--- config.mk ---
export PLATFORM = asap7
export DESIGN_NAME = gray_counter
export DESIGN_NICKNAME = d
export VERILOG_FILES = /design/src/rtl/gray_counter_pkg.sv /design/src/rtl/gray_counter_conv.sv /design/src/rtl/gray_counter.sv
export SDC_FILE = /design/constraint.sdc
export NUM_CORES = 1
export LEC_CHECK = 0
export BUFFER_PORTS_ARGS = -buffer_cell BUFx2_ASAP7_75t_R
export CAP_MARGIN = 0
export CORE_ASPECT_RATIO = 0.6
export CORE_UTILIZATION = 50
export CORNER = WC
export DETAILED_ROUTE_END_ITERATION = 10
export GPL_ROUTABILITY_DRIVEN = 0
export GPL_TIMING_DRIVEN = 0
export PLACE_DENSITY = 0.75
export SYNTH_ARGS = -nofsm -noshare
export SYNTH_HDL_FRONTEND = slang
export SYNTH_SLANG_ARGS = --single-unit
--- constraint.sdc ---
# times in ps, capacitances in fF
create_clock -name clk -period 975 [get_ports clk]
set_clock_uncertainty 5 [all_clocks]
set_input_delay 195 -clock clk [delete_from_list [all_inputs] [get_ports clk]]
set_output_delay 195 -clock clk [all_outputs]
set_load 1 [all_outputs]
--- src/rtl/gray_counter_pkg.sv ---
// Shared constants and the per-edge operation select for the Gray-code counter.
// The optional down-count feature is enabled with the GRAY_COUNTER_DOWN_EN macro.
package gray_counter_pkg;

   localparam int GRAY_DEFAULT_WIDTH = 8;

   typedef enum logic [1:0] {
      OP_HOLD  = 2'd0,
      OP_LOAD  = 2'd1,
      OP_COUNT = 2'd2
   } op_e;

endpackage

--- src/rtl/gray_counter_conv.sv ---
// Combinational binary<->Gray converters shared by the counter's step path and load path.
module bin2gray
   import gray_counter_pkg::*;
#(
   parameter int DATA_WIDTH = GRAY_DEFAULT_WIDTH
) (
   input  logic [DATA_WIDTH-1:0] binary_in,
   output logic [DATA_WIDTH-1:0] gray_out
);

   assign gray_out = binary_in ^ (binary_in >> 1);

endmodule

module gray2bin
   import gray_counter_pkg::*;
#(
   parameter int DATA_WIDTH = GRAY_DEFAULT_WIDTH
) (
   input  logic [DATA_WIDTH-1:0] gray_in,
   output logic [DATA_WIDTH-1:0] binary_out
);

   logic                  acc;
   logic [DATA_WIDTH-1:0] bin_v;

   // XOR prefix from the MSB down: each binary bit is the parity of all Gray bits above and at it.
   always_comb begin
      acc   = 1'b0;
      bin_v = '0;
      for (int i = DATA_WIDTH - 1; i >= 0; i--) begin
         acc      = acc ^ gray_in[i];
         bin_v[i] = acc;
      end
   end

   assign binary_out = bin_v;

endmodule

--- src/rtl/gray_counter.sv ---
// Registered Gray-code counter with Gray-coded synchronous load and wrap pulse.
// Define GRAY_COUNTER_DOWN_EN to add the dir port and down-count/underflow wrap.
module gray_counter
   import gray_counter_pkg::*;
#(
   parameter int DATA_WIDTH = GRAY_DEFAULT_WIDTH
) (
   input  logic                  clk,
   input  logic                  rst,
   input  logic                  en,
   input  logic                  load,
   input  logic [DATA_WIDTH-1:0] load_gray,
`ifdef GRAY_COUNTER_DOWN_EN
   input  logic                  dir,
`endif
   output logic [DATA_WIDTH-1:0] gray_out,
   output logic [DATA_WIDTH-1:0] bin_out,
   output logic                  wrap
);

   localparam logic [DATA_WIDTH-1:0] TC_ONES = '1;
   localparam logic [DATA_WIDTH-1:0] TC_ZERO = '0;
   localparam logic [DATA_WIDTH-1:0] ONE     = {{(DATA_WIDTH-1){1'b0}}, 1'b1};

   logic [DATA_WIDTH-1:0] bin_q,  bin_d;
   logic [DATA_WIDTH-1:0] gray_q, gray_d;
   logic                  wrap_q, wrap_d;

   logic [DATA_WIDTH-1:0] bin_step;
   logic [DATA_WIDTH-1:0] gray_step;
   logic [DATA_WIDTH-1:0] load_bin;
   logic                  wrap_hit;
   op_e                   op;

`ifdef GRAY_COUNTER_DOWN_EN
   assign bin_step = dir ? (bin_q + ONE) : (bin_q - ONE);
   assign wrap_hit = dir ? (bin_q == TC_ONES) : (bin_q == TC_ZERO);
`else
   assign bin_step = bin_q + ONE;
   assign wrap_hit = (bin_q == TC_ONES);
`endif

   // Gray is always re-derived from the binary step so only one bit can flip.
   bin2gray #(.DATA_WIDTH(DATA_WIDTH)) u_bin2gray (
      .binary_in (bin_step),
      .gray_out  (gray_step)
   );

   gray2bin #(.DATA_WIDTH(DATA_WIDTH)) u_gray2bin (
      .gray_in    (load_gray),
      .binary_out (load_bin)
   );

   always_comb begin
      op     = OP_HOLD;
      bin_d  = bin_q;
      gray_d = gray_q;
      wrap_d = 1'b0;
      if (load) begin
         op = OP_LOAD;
      end else if (en) begin
         op = OP_COUNT;
      end
      unique case (op)
         OP_LOAD: begin
            bin_d  = load_bin;
            gray_d = load_gray;
         end
         OP_COUNT: begin
            bin_d  = bin_step;
            gray_d = gray_step;
            wrap_d = wrap_hit;
         end
         default: begin
            bin_d  = bin_q;
            gray_d = gray_q;
         end
      endcase
   end

   always_ff @(posedge clk) begin
      if (rst) begin
         bin_q  <= '0;
         gray_q <= '0;
         wrap_q <= 1'b0;
      end else begin
         bin_q  <= bin_d;
         gray_q <= gray_d;
         wrap_q <= wrap_d;
      end
   end

   assign bin_out  = bin_q;
   assign gray_out = gray_q;
   assign wrap     = wrap_q;

endmodule

==> flow_summary.ini, run 1 <==
[outcome]
status = finished, final reports clean

[placed_design]
hpwl_um = 294
dp_slack_ps = 415.0
place_area_um2 = 20.66
io_buffers = 26

[synth]
yosys.area_share.simple = 0.2093
synthCells = 152
synthArstFlopShare = 0
yosysTopAreaCell = DFFHQNx1
synth_compound_area_frac = 0.3009
seq_area_frac_synth = 0.2617
ys_ff_latch = 16
syn_area_um2 = 17.83
synthAdderAreaFrac = 0
ys.flop_type = DFFHQNx1
synth_top_area_share = 0.2617
synth_comb_area_leader = compound AO/OA/AOI/OAI gates
avgSynthCellArea_um2 = 0.1173
synth_xor_area_frac = 0.1202
synthDistinctLibCells = 27
syn-num-nets = 164
yosysWarnings = 1
synthTopCellsByArea = DFFHQNx1, INVx1, OA21x2

[drt]
drt_first_pass_iters = 3
ant_nets = 0
wl_per_cell_um = 1.738
routed_wl_um = 372
drtIter0Drc = 16
vias = 1432
drc_errors = 0
routed_via_density = 6.692

[clock_tree]
htree_levels = 1
cts_setup_buffers = 0
numCtsBuffers = 3
clock_sinks = 16
clk_path_buf_depth = 2
cts_root_buffer = BUFx2
cts.clk_slew.worst_paths_ps = 46
insertion_delay_ps = 66
cts_tree = done
ctsResizeCount = 0
cts.hold.buffers_added = 0

[sta]
worstMarginPinSlew_ps = 112.6
post-route-min-period_ps = 487.1
setup_viol = 0
relSlewSlack = 0.6480
fmax_ghz = 2.053
hold_violations = 0
rsz0062_at_grt = false
report.final.slew_viol_count = 0
post-route-period-util = 0.4996
finalSetupTns_ps = 0
worst_hold_slack_ps = 82.58
worst_slack_ps = 487.9

[finish]
diodes = 0
syn2layout_area_growth_pct = 17.75
layout-drive-gt1-share = 0.4341
nets = 195
design_area_um2 = 21.00
n_fill_cell = 194

[power]
vdd_drop_max_uv = 533.0
p_per_area_mw_per_mm2 = 2077
fin_total_pwr_uw = 43.61
cellLeakagePower_nw = 235.8

[critical_path]
cp_max_fo = 5
worst_path_largest_cell_delay_ps = 75
crit_buf_inv = 1
crit_path_cell_trace = BUFx2, XNOR2x1, OA211x2, OA31x2, OR4x1, AO32x1, OA21x2
crit_type = primary input to flop
end_kind = flop
crit_slowest_cell = OR4x1
cp.required_ps = 1036
crit_family = compound AO/OA/AOI/OAI gates
cp-start-kind = primary input
cp.arrival_ps = 548

[global_routing]
grt.total_usage = 0.07454
gr-total-overflow = 0
grt_pass1_vias = 1453
grt_max_degree = 11
grt_pass1_wl_um = 617

[floorplan]
io_pins = 29
die_h_um = 6.625
die_area_um2 = 64.32
start_util = 0.5383
num_rows = 16
core_um2 = 33.13
die_w_um = 9.709

[job]
cap_viol_max_count = 0

[worst_hold_path]
hp-class = flop to flop
-- cell usage after synthesis (all sizes together), types with 3 or more instances --
| cell type | count |
|---|---|
| DFFHQN | 16 |
| AOI21 | 5 |
| NOR2 | 4 |
| OR3 | 12 |
| OA21 | 11 |
| AND2 | 7 |
| AO21 | 6 |
| INV | 29 |
| AND3 | 7 |
| XNOR2 | 11 |
| AOI211 | 4 |
| AO221 | 3 |
| OA211 | 9 |
| BUF | 9 |
| NAND2 | 4 |
-- path summary, 6_finish.rpt --
path                               endpoint         start  slack, ps  depth (start not counted)
worst max-delay path             bin_out[0]  load_gray[3]        488                          7
worst min-delay path            gray_out[6]   gray_out[6]         83                          1
worst max register to register   bin_out[7]    bin_out[0]        530                          6
worst min register to register  gray_out[6]   gray_out[6]         83                          1
-- layout by cell type (no fill, tap or decap), types with 2 or more instances in the layout --
| cell type | n |
|---|---|
| OA31x2 | 2 |
| AND2x2 | 6 |
| AOI211x1 | 4 |
| OA211x2 | 9 |
| INVx1 | 29 |
| AO21x1 | 6 |
| OR2x2 | 2 |
| XOR2x2 | 2 |
| OR4x1 | 2 |
| AND4x1 | 2 |
| XNOR2x2 | 7 |
| OA21x2 | 11 |
| OR3x1 | 12 |
| AOI21x1 | 5 |
| DFFHQNx1 | 16 |
| BUFx2 | 38 |
| NOR2x1 | 4 |
| AND3x1 | 7 |
| XNOR2x1 | 4 |
| NAND2x1 | 4 |
| AO221x1 | 3 |
-- flip-flops by register name, summed over array words and instances (netlist names) --
signal / flops
bin_out: 8
gray_out: 7
wrap: 1
-- routing by layer --
layer  vias up  wire [um]  global-route usage
M7           -          0                   0
M6           0          0                   0
M5           0         19             0.02871
M4          29         38             0.02961
M3          97        169              0.1445
M2         734        144              0.1614
M1         572          -                   -
-- kinds of logic after synthesis --
| group | Yosys count |
|---|---|
| XOR/XNOR | 13 |
| buffers and inverters | 38 |
| AND/OR/NAND/NOR | 41 |
| flip-flops | 16 |
| AO/OA/AOI/OAI | 44 |
-- through the flow --
stage / cells / util
detailed placement: 210 / 0.6237
CTS: 214 / 0.6338
global placement: 210 / 0.6237
finish: 214 / 0.6338
global route: 214 / 0.6338
floorplan: 152 / -
-- report_power, final --
group	internal, mW	leakage (nW)	switching [mW]
sequential	0.0170	45.0	0.00144
clock	0.00392	4.71	0.00502
combinational	0.00892	186	0.00712
total	0.0298	236	0.0136
-- cell type report --
type / instances / area (um2) / share of cell area
Multi-Input combinational cell: 98 / 11.24 / 0.5354
Sequential cell: 16 / 4.666 / 0.2222
Timing Repair Buffer: 26 / 1.895 / 0.09028
Inverter: 29 / 1.268 / 0.06042
Tap cell: 32 / 0.9331 / 0.04444
Buffer: 9 / 0.6561 / 0.03125
Clock buffer: 4 / 0.3353 / 0.01597
Note: power is estimated with default switching activity, not from simulation.
==> run 2, diff against run 1 <==
--- a/config.mk
+++ b/config.mk
@@ -5,6 +5,7 @@
 export SDC_FILE = /design/constraint.sdc
 export NUM_CORES = 1
 export LEC_CHECK = 0
+export ABC_AREA = 1
 export BUFFER_PORTS_ARGS = -buffer_cell BUFx2_ASAP7_75t_R
 export CAP_MARGIN = 0
 export CORE_ASPECT_RATIO = 0.6
@@ -13,7 +14,7 @@
 export DETAILED_ROUTE_END_ITERATION = 10
 export GPL_ROUTABILITY_DRIVEN = 0
 export GPL_TIMING_DRIVEN = 0
-export PLACE_DENSITY = 0.75
+export PLACE_DENSITY = 0.78
 export SYNTH_ARGS = -nofsm -noshare
 export SYNTH_HDL_FRONTEND = slang
 export SYNTH_SLANG_ARGS = --single-unit
==> constraint.sdc (replaced) <==
# times in ps, capacitances in fF
create_clock -name clk -period 400 [get_ports clk]
set_clock_uncertainty 5 [all_clocks]
set_input_delay 80 -clock clk [delete_from_list [all_inputs] [get_ports clk]]
set_output_delay 80 -clock clk [all_outputs]
set_load 1 [all_outputs]
==> flow_summary.ini, run 2 <==
[synth]
syn_area_um2 = 17.73
synthCells = 150
synthTopCellsByArea = DFFHQNx1, OA21x2, AOI21x1
synth_top_area_share = 0.2632
avgSynthCellArea_um2 = 0.1182
synth_common_cells = INVx1, OA21x2, DFFHQNx1
ys.flop_type = DFFHQNx1
yosysMostFrequentCell = INVx1
yosysTopAreaCell = DFFHQNx1
seq_area_frac_synth = 0.2632
synthArstFlopShare = 0
ys_ff_latch = 16
synthDistinctLibCells = 21
yosysWarnings = 1
syn-num-nets = 162

[critical_path]
cp.arrival_ps = 441
crit_slowest_cell = DFFHQNx1
crit_buf_inv = 1
cp.required_ps = 442
worst_path_largest_cell_delay_ps = 101
cp-start-kind = flop
crit_type = flop to flop
path_depth = 10
crit_family = simple AND/OR/NAND/NOR gates
end_kind = flop
crit_path_cell_trace = NOR2x2, NAND2x2, NOR2x2, NAND2x2, NOR2x2, NAND2x2, AND3x4, INVx3, NOR2x1, OA21x2
cp_max_fo = 3
rr_worst_depth = 10

[floorplan]
io_pins = 29
core_um2 = 32.89
num_rows = 16
die_w_um = 9.687
start_util = 0.5390
die_area_um2 = 64.05
die_h_um = 6.612

[placed_design]
dp_slack_ps = -25.43
hpwl_um = 296
io_buffers = 27
dpl.cell_count = 209

[drt]
drc_errors = 0
routed_via_density = 6.445
drt_first_pass_iters = 2
wl_per_cell_um = 1.632
vias = 1418
drtIter0Drc = 28
ant_nets = 0
dr_wl_m4_um = 39
route.m3.wl_um = 150
wl_m2_um = 157
routed_wl_um = 359

[sta]
worst_slack_ps = 1.374
report.final.slew_viol_count = 0
post-route-period-util = 0.9966
setup_viol = 0
rsz0062_at_grt = true
fmax_ghz = 2.509
relSlewSlack = 0.6923
worstMarginPinSlew_ps = 98.45
post-route-min-period_ps = 398.6
hold_violations = 0
finalSetupTns_ps = 0

[clock_tree]
cts_root_buffer = BUFx2
numCtsBuffers = 3
htree_levels = 1
cts_tree = done
clk_path_buf_depth = 2
insertion_delay_ps = 67
cts.clk_slew.worst_paths_ps = 48
clock_sinks = 16

[global_routing]
grt_max_degree = 11
grt_pass1_vias = 1332
grt.total_usage = 0.07155
grt_pass1_wl_um = 578
gr-total-overflow = 0

[finish]
layout_common_cells = BUFx2, INVx1, OA21x2
layout-drive-gt1-share = 0.4574
largest_reg_flops = 8
n_fill_cell = 179
syn2layout_area_growth_pct = 21.22
fin_cells = 220
final_common_cell = BUFx2
diodes = 0
multi_input_area_um2 = 11.34
nets = 201
seq_area_um2 = 4.666

[power]
cellLeakagePower_nw = 255.5
p_comb_frac = 0.349
p_per_area_mw_per_mm2 = 4641
clockPowerShare = 0.220
swShare = 0.3268
p_int_uw = 66.89
p_switching_uw = 32.59
seqPwrFrac = 0.431
vdd_drop_max_uv = 1483

[job]
cap_viol_max_count = 0

[outcome]
status = finished, final reports clean

[worst_hold_path]
hp-class = primary input to flop
holdPathStages = 2
## run 2: cell count changes after synthesis, moves of 6 or more
cell	before	now
AND3x1	7	1
AO21x1	6	12
AO22x1	1	8
AOI21x1	5	14
OA211x2	9	0
OA21x2	11	19
OAI21x1	1	12
OR3x1	12	3
XNOR2x2	7	0
## run 2: kinds of logic (layout without fill, tap and decap cells)
family | count (synthesis) | count (layout) | share of synthesized area
AO/OA/AOI/OAI | 67 | 67 | 0.4219
XOR/XNOR | 6 | 6 | 0.05428
buffers and inverters | 34 | 72 | 0.09704
flip-flops | 16 | 16 | 0.2632
AND/OR/NAND/NOR | 27 | 27 | 0.1637
## run 2: worst paths after layout
path,from,endpoint,slack [ps]
worst max-delay path,bin_out[1],gray_out[5],1
worst min-delay path,rst,bin_out[3],31
worst max register to register,bin_out[1],gray_out[5],1
worst min register to register,gray_out[3],gray_out[3],85
## run 2: area by class of cell
type	instances	area share
multi-input cells	100	0.5278
flip-flops and latches	16	0.2171
repair buffers	34	0.1153
inverters	29	0.06377
well taps	32	0.04342
plain buffers	5	0.01696
clock buffers	4	0.01560
## run 2: timing repair
item / in CTS / in global routing
setup buffers: 3 / 4
setup endpoints to repair: 3 / 2
resized for setup: 0 / 1
hold buffers: 0 / 0
pin swaps: 0 / 4
## run 2: metrics by stage
step,utilization,hold WS [ps],instance area (um2),power [mW]
after floorplan,-,80.48,17.73,0.06980
after global placement,0.6272,84.40,20.63,0.07779
after detailed placement,0.6272,85.82,20.63,0.07839
after CTS,0.6441,31.30,21.18,0.09967
after global routing,0.6534,29.32,21.49,0.1029
final,0.6534,31.46,21.49,0.09974
## run 2: power by group through the flow
stage / Clock, mW / Sequential (mW) / Combinational (mW)
after floorplan: 0 / 0.0446 / 0.0252
after global placement: 0 / 0.0448 / 0.0330
after detailed placement: 0 / 0.0449 / 0.0335
after CTS: 0.0221 / 0.0430 / 0.0346
after global routing: 0.0233 / 0.0432 / 0.0364
final: 0.0220 / 0.0430 / 0.0348
## run 2: metal layers
metal / GRT usage / share of wire
M7: 0 / 0
M2: 0.1819 / 0.44
M5: 0.01891 / 0.031
M4: 0.02833 / 0.11
M6: 0 / 0
M3: 0.1214 / 0.42
==> run 3, diff against run 2 <==
--- a/config.mk
+++ b/config.mk
@@ -14,7 +14,7 @@
 export DETAILED_ROUTE_END_ITERATION = 10
 export GPL_ROUTABILITY_DRIVEN = 0
 export GPL_TIMING_DRIVEN = 0
-export PLACE_DENSITY = 0.78
+export PLACE_DENSITY = 0.75
 export SYNTH_ARGS = -nofsm -noshare
 export SYNTH_HDL_FRONTEND = slang
 export SYNTH_SLANG_ARGS = --single-unit
==> constraint.sdc (replaced) <==
# times in ps, capacitances in fF
create_clock -name clk -period 515 [get_ports clk]
set_clock_uncertainty 5 [all_clocks]
set_input_delay 103 -clock clk [delete_from_list [all_inputs] [get_ports clk]]
set_output_delay 103 -clock clk [all_outputs]
set_load 1 [all_outputs]
==> flow_summary.ini, run 3 (synthesis results as in run 2) <==
[sta]
finalSetupTns_ps = 0
post-route-min-period_ps = 418.7
worst_hold_slack_ps = 53.83
hold_violations = 0
fmax_ghz = 2.388
setup_viol = 0
worstMarginPinSlew_ps = 97.09
rsz0062_at_grt = false
report.final.slew_viol_count = 0
post-route-period-util = 0.8131
relSlewSlack = 0.6966

[critical_path]
critPathLaunch = bin_out[1]
crit_slowest_cell = DFFHQNx1
crit_buf_inv = 1
r2r_start = bin_out[1]
rr_worst_depth = 10
crit_family = simple AND/OR/NAND/NOR gates
end_kind = flop
crit_path_cell_trace = NOR2x2, NAND2x2, NOR2x2, NAND2x2, NOR2x2, NAND2x2, AND3x4, INVx2, NOR2x1, OA21x2
crit_type = flop to flop
cp_max_fo = 5
cp.arrival_ps = 462
cp.required_ps = 558
cp-start-kind = flop
reg2reg_slack_ps = 96
rr_endpoint = gray_out[5]
worst_path_largest_cell_delay_ps = 113

[global_routing]
grt_pass1_vias = 1266
gr-total-overflow = 0
grt.total_usage = 0.06841
grt_pass1_wl_um = 540
grt_max_degree = 11

[clock_tree]
htree_levels = 1
cts.clk_slew.worst_paths_ps = 47
cts.hold.buffers_added = 0
clk_path_buf_depth = 2
cts_root_buffer = BUFx2
cts_setup_buffers = 0
insertion_delay_ps = 67
clock_sinks = 16
cts_tree = done
numCtsBuffers = 3
ctsResizeCount = 0

[placed_design]
io_buffers = 27
hpwl_um = 285.2

[worst_hold_path]
min_from = rst
hp-class = primary input to flop
hold_end = bin_out[3]
holdPathStages = 2

[floorplan]
start_util = 0.5390
num_rows = 16
die_w_um = 9.687
io_pins = 29
core_um2 = 32.89
die_area_um2 = 64.05
die_h_um = 6.612

[drt]
vias = 1329
routed_via_density = 6.239
ant_nets = 0
drc_errors = 0
routed_wl_um = 333
drt_first_pass_iters = 3
drtIter0Drc = 16
wl_per_cell_um = 1.563

[power]
vdd_drop_max_uv = 952.5
cellLeakagePower_nw = 244.5
p_per_area_mw_per_mm2 = 3651
fin_total_pwr_uw = 76.54

[finish]
syn2layout_area_growth_pct = 18.26
final_util = 0.6374
seq_area_um2 = 4.666
largest_reg_flops = 8
n_fill_cell = 205
multi_input_area_um2 = 11.34
diodes = 0
nets = 194
final_common_cell = BUFx2
layout-drive-gt1-share = 0.4365
layout_common_cells = BUFx2, INVx1, OA21x2

[outcome]
status = finished, final reports clean

[job]
cap_viol_max_count = 0
run 3: final cells by class:
class | count | area share
clock buffers | 4 | 0.01599
repair buffers | 27 | 0.09388
plain buffers | 5 | 0.01739
multi-input cells | 100 | 0.5410
well taps | 32 | 0.04451
flip-flops and latches | 16 | 0.2225
inverters | 29 | 0.06467
run 3: how the worst max path moves through the flow:
stage                             end  slack, ps  cells after the start
after floorplan           gray_out[6]        123                      9
after global placement     bin_out[0]         76                     10
after detailed placement   bin_out[0]         70                     10
after CTS                 gray_out[5]         96                     10
after global routing      gray_out[5]         80                     10
final                     gray_out[5]         96                     10
run 3: worst register-to-register path: stages, from the launching register on:
cell      delay (ps)
DFFHQNx1         113
NOR2x2            34
NAND2x2           31
NOR2x2            27
NAND2x2           31
NOR2x2            25
NAND2x2           30
AND3x4            44
INVx2             15
NOR2x1            15
OA21x2            31
run 3: per-stage QoR:
step	setup WS (ps)	area [um2]	cells
after floorplan	123.1	17.73	150
after global placement	76.03	20.63	209
after detailed placement	69.65	20.63	209
after CTS	95.60	20.97	213
after global routing	79.64	20.97	213
final	96.27	20.97	213
run 3: power by group:
group / internal, mW / total [mW] / leakage [nW] / switching [mW]
clock: 0.00743 / 0.0170 / 4.71 / 0.00960
combinational: 0.0124 / 0.0259 / 195 / 0.0132
sequential: 0.0316 / 0.0337 / 44.5 / 0.00200
total: 0.0515 / 0.0765 / 245 / 0.0248
run 3: routing by layer:
metal  GRT usage  up-vias  wire length, um  part of all wire
M4       0.02503       18               43              0.13
M1             -      563                -                 -
M2        0.1767      675              147              0.44
M7             0        -                0                 0
M6             0        0                0                 0
M3        0.1079       73              126              0.38
M5       0.02801        0               16             0.048
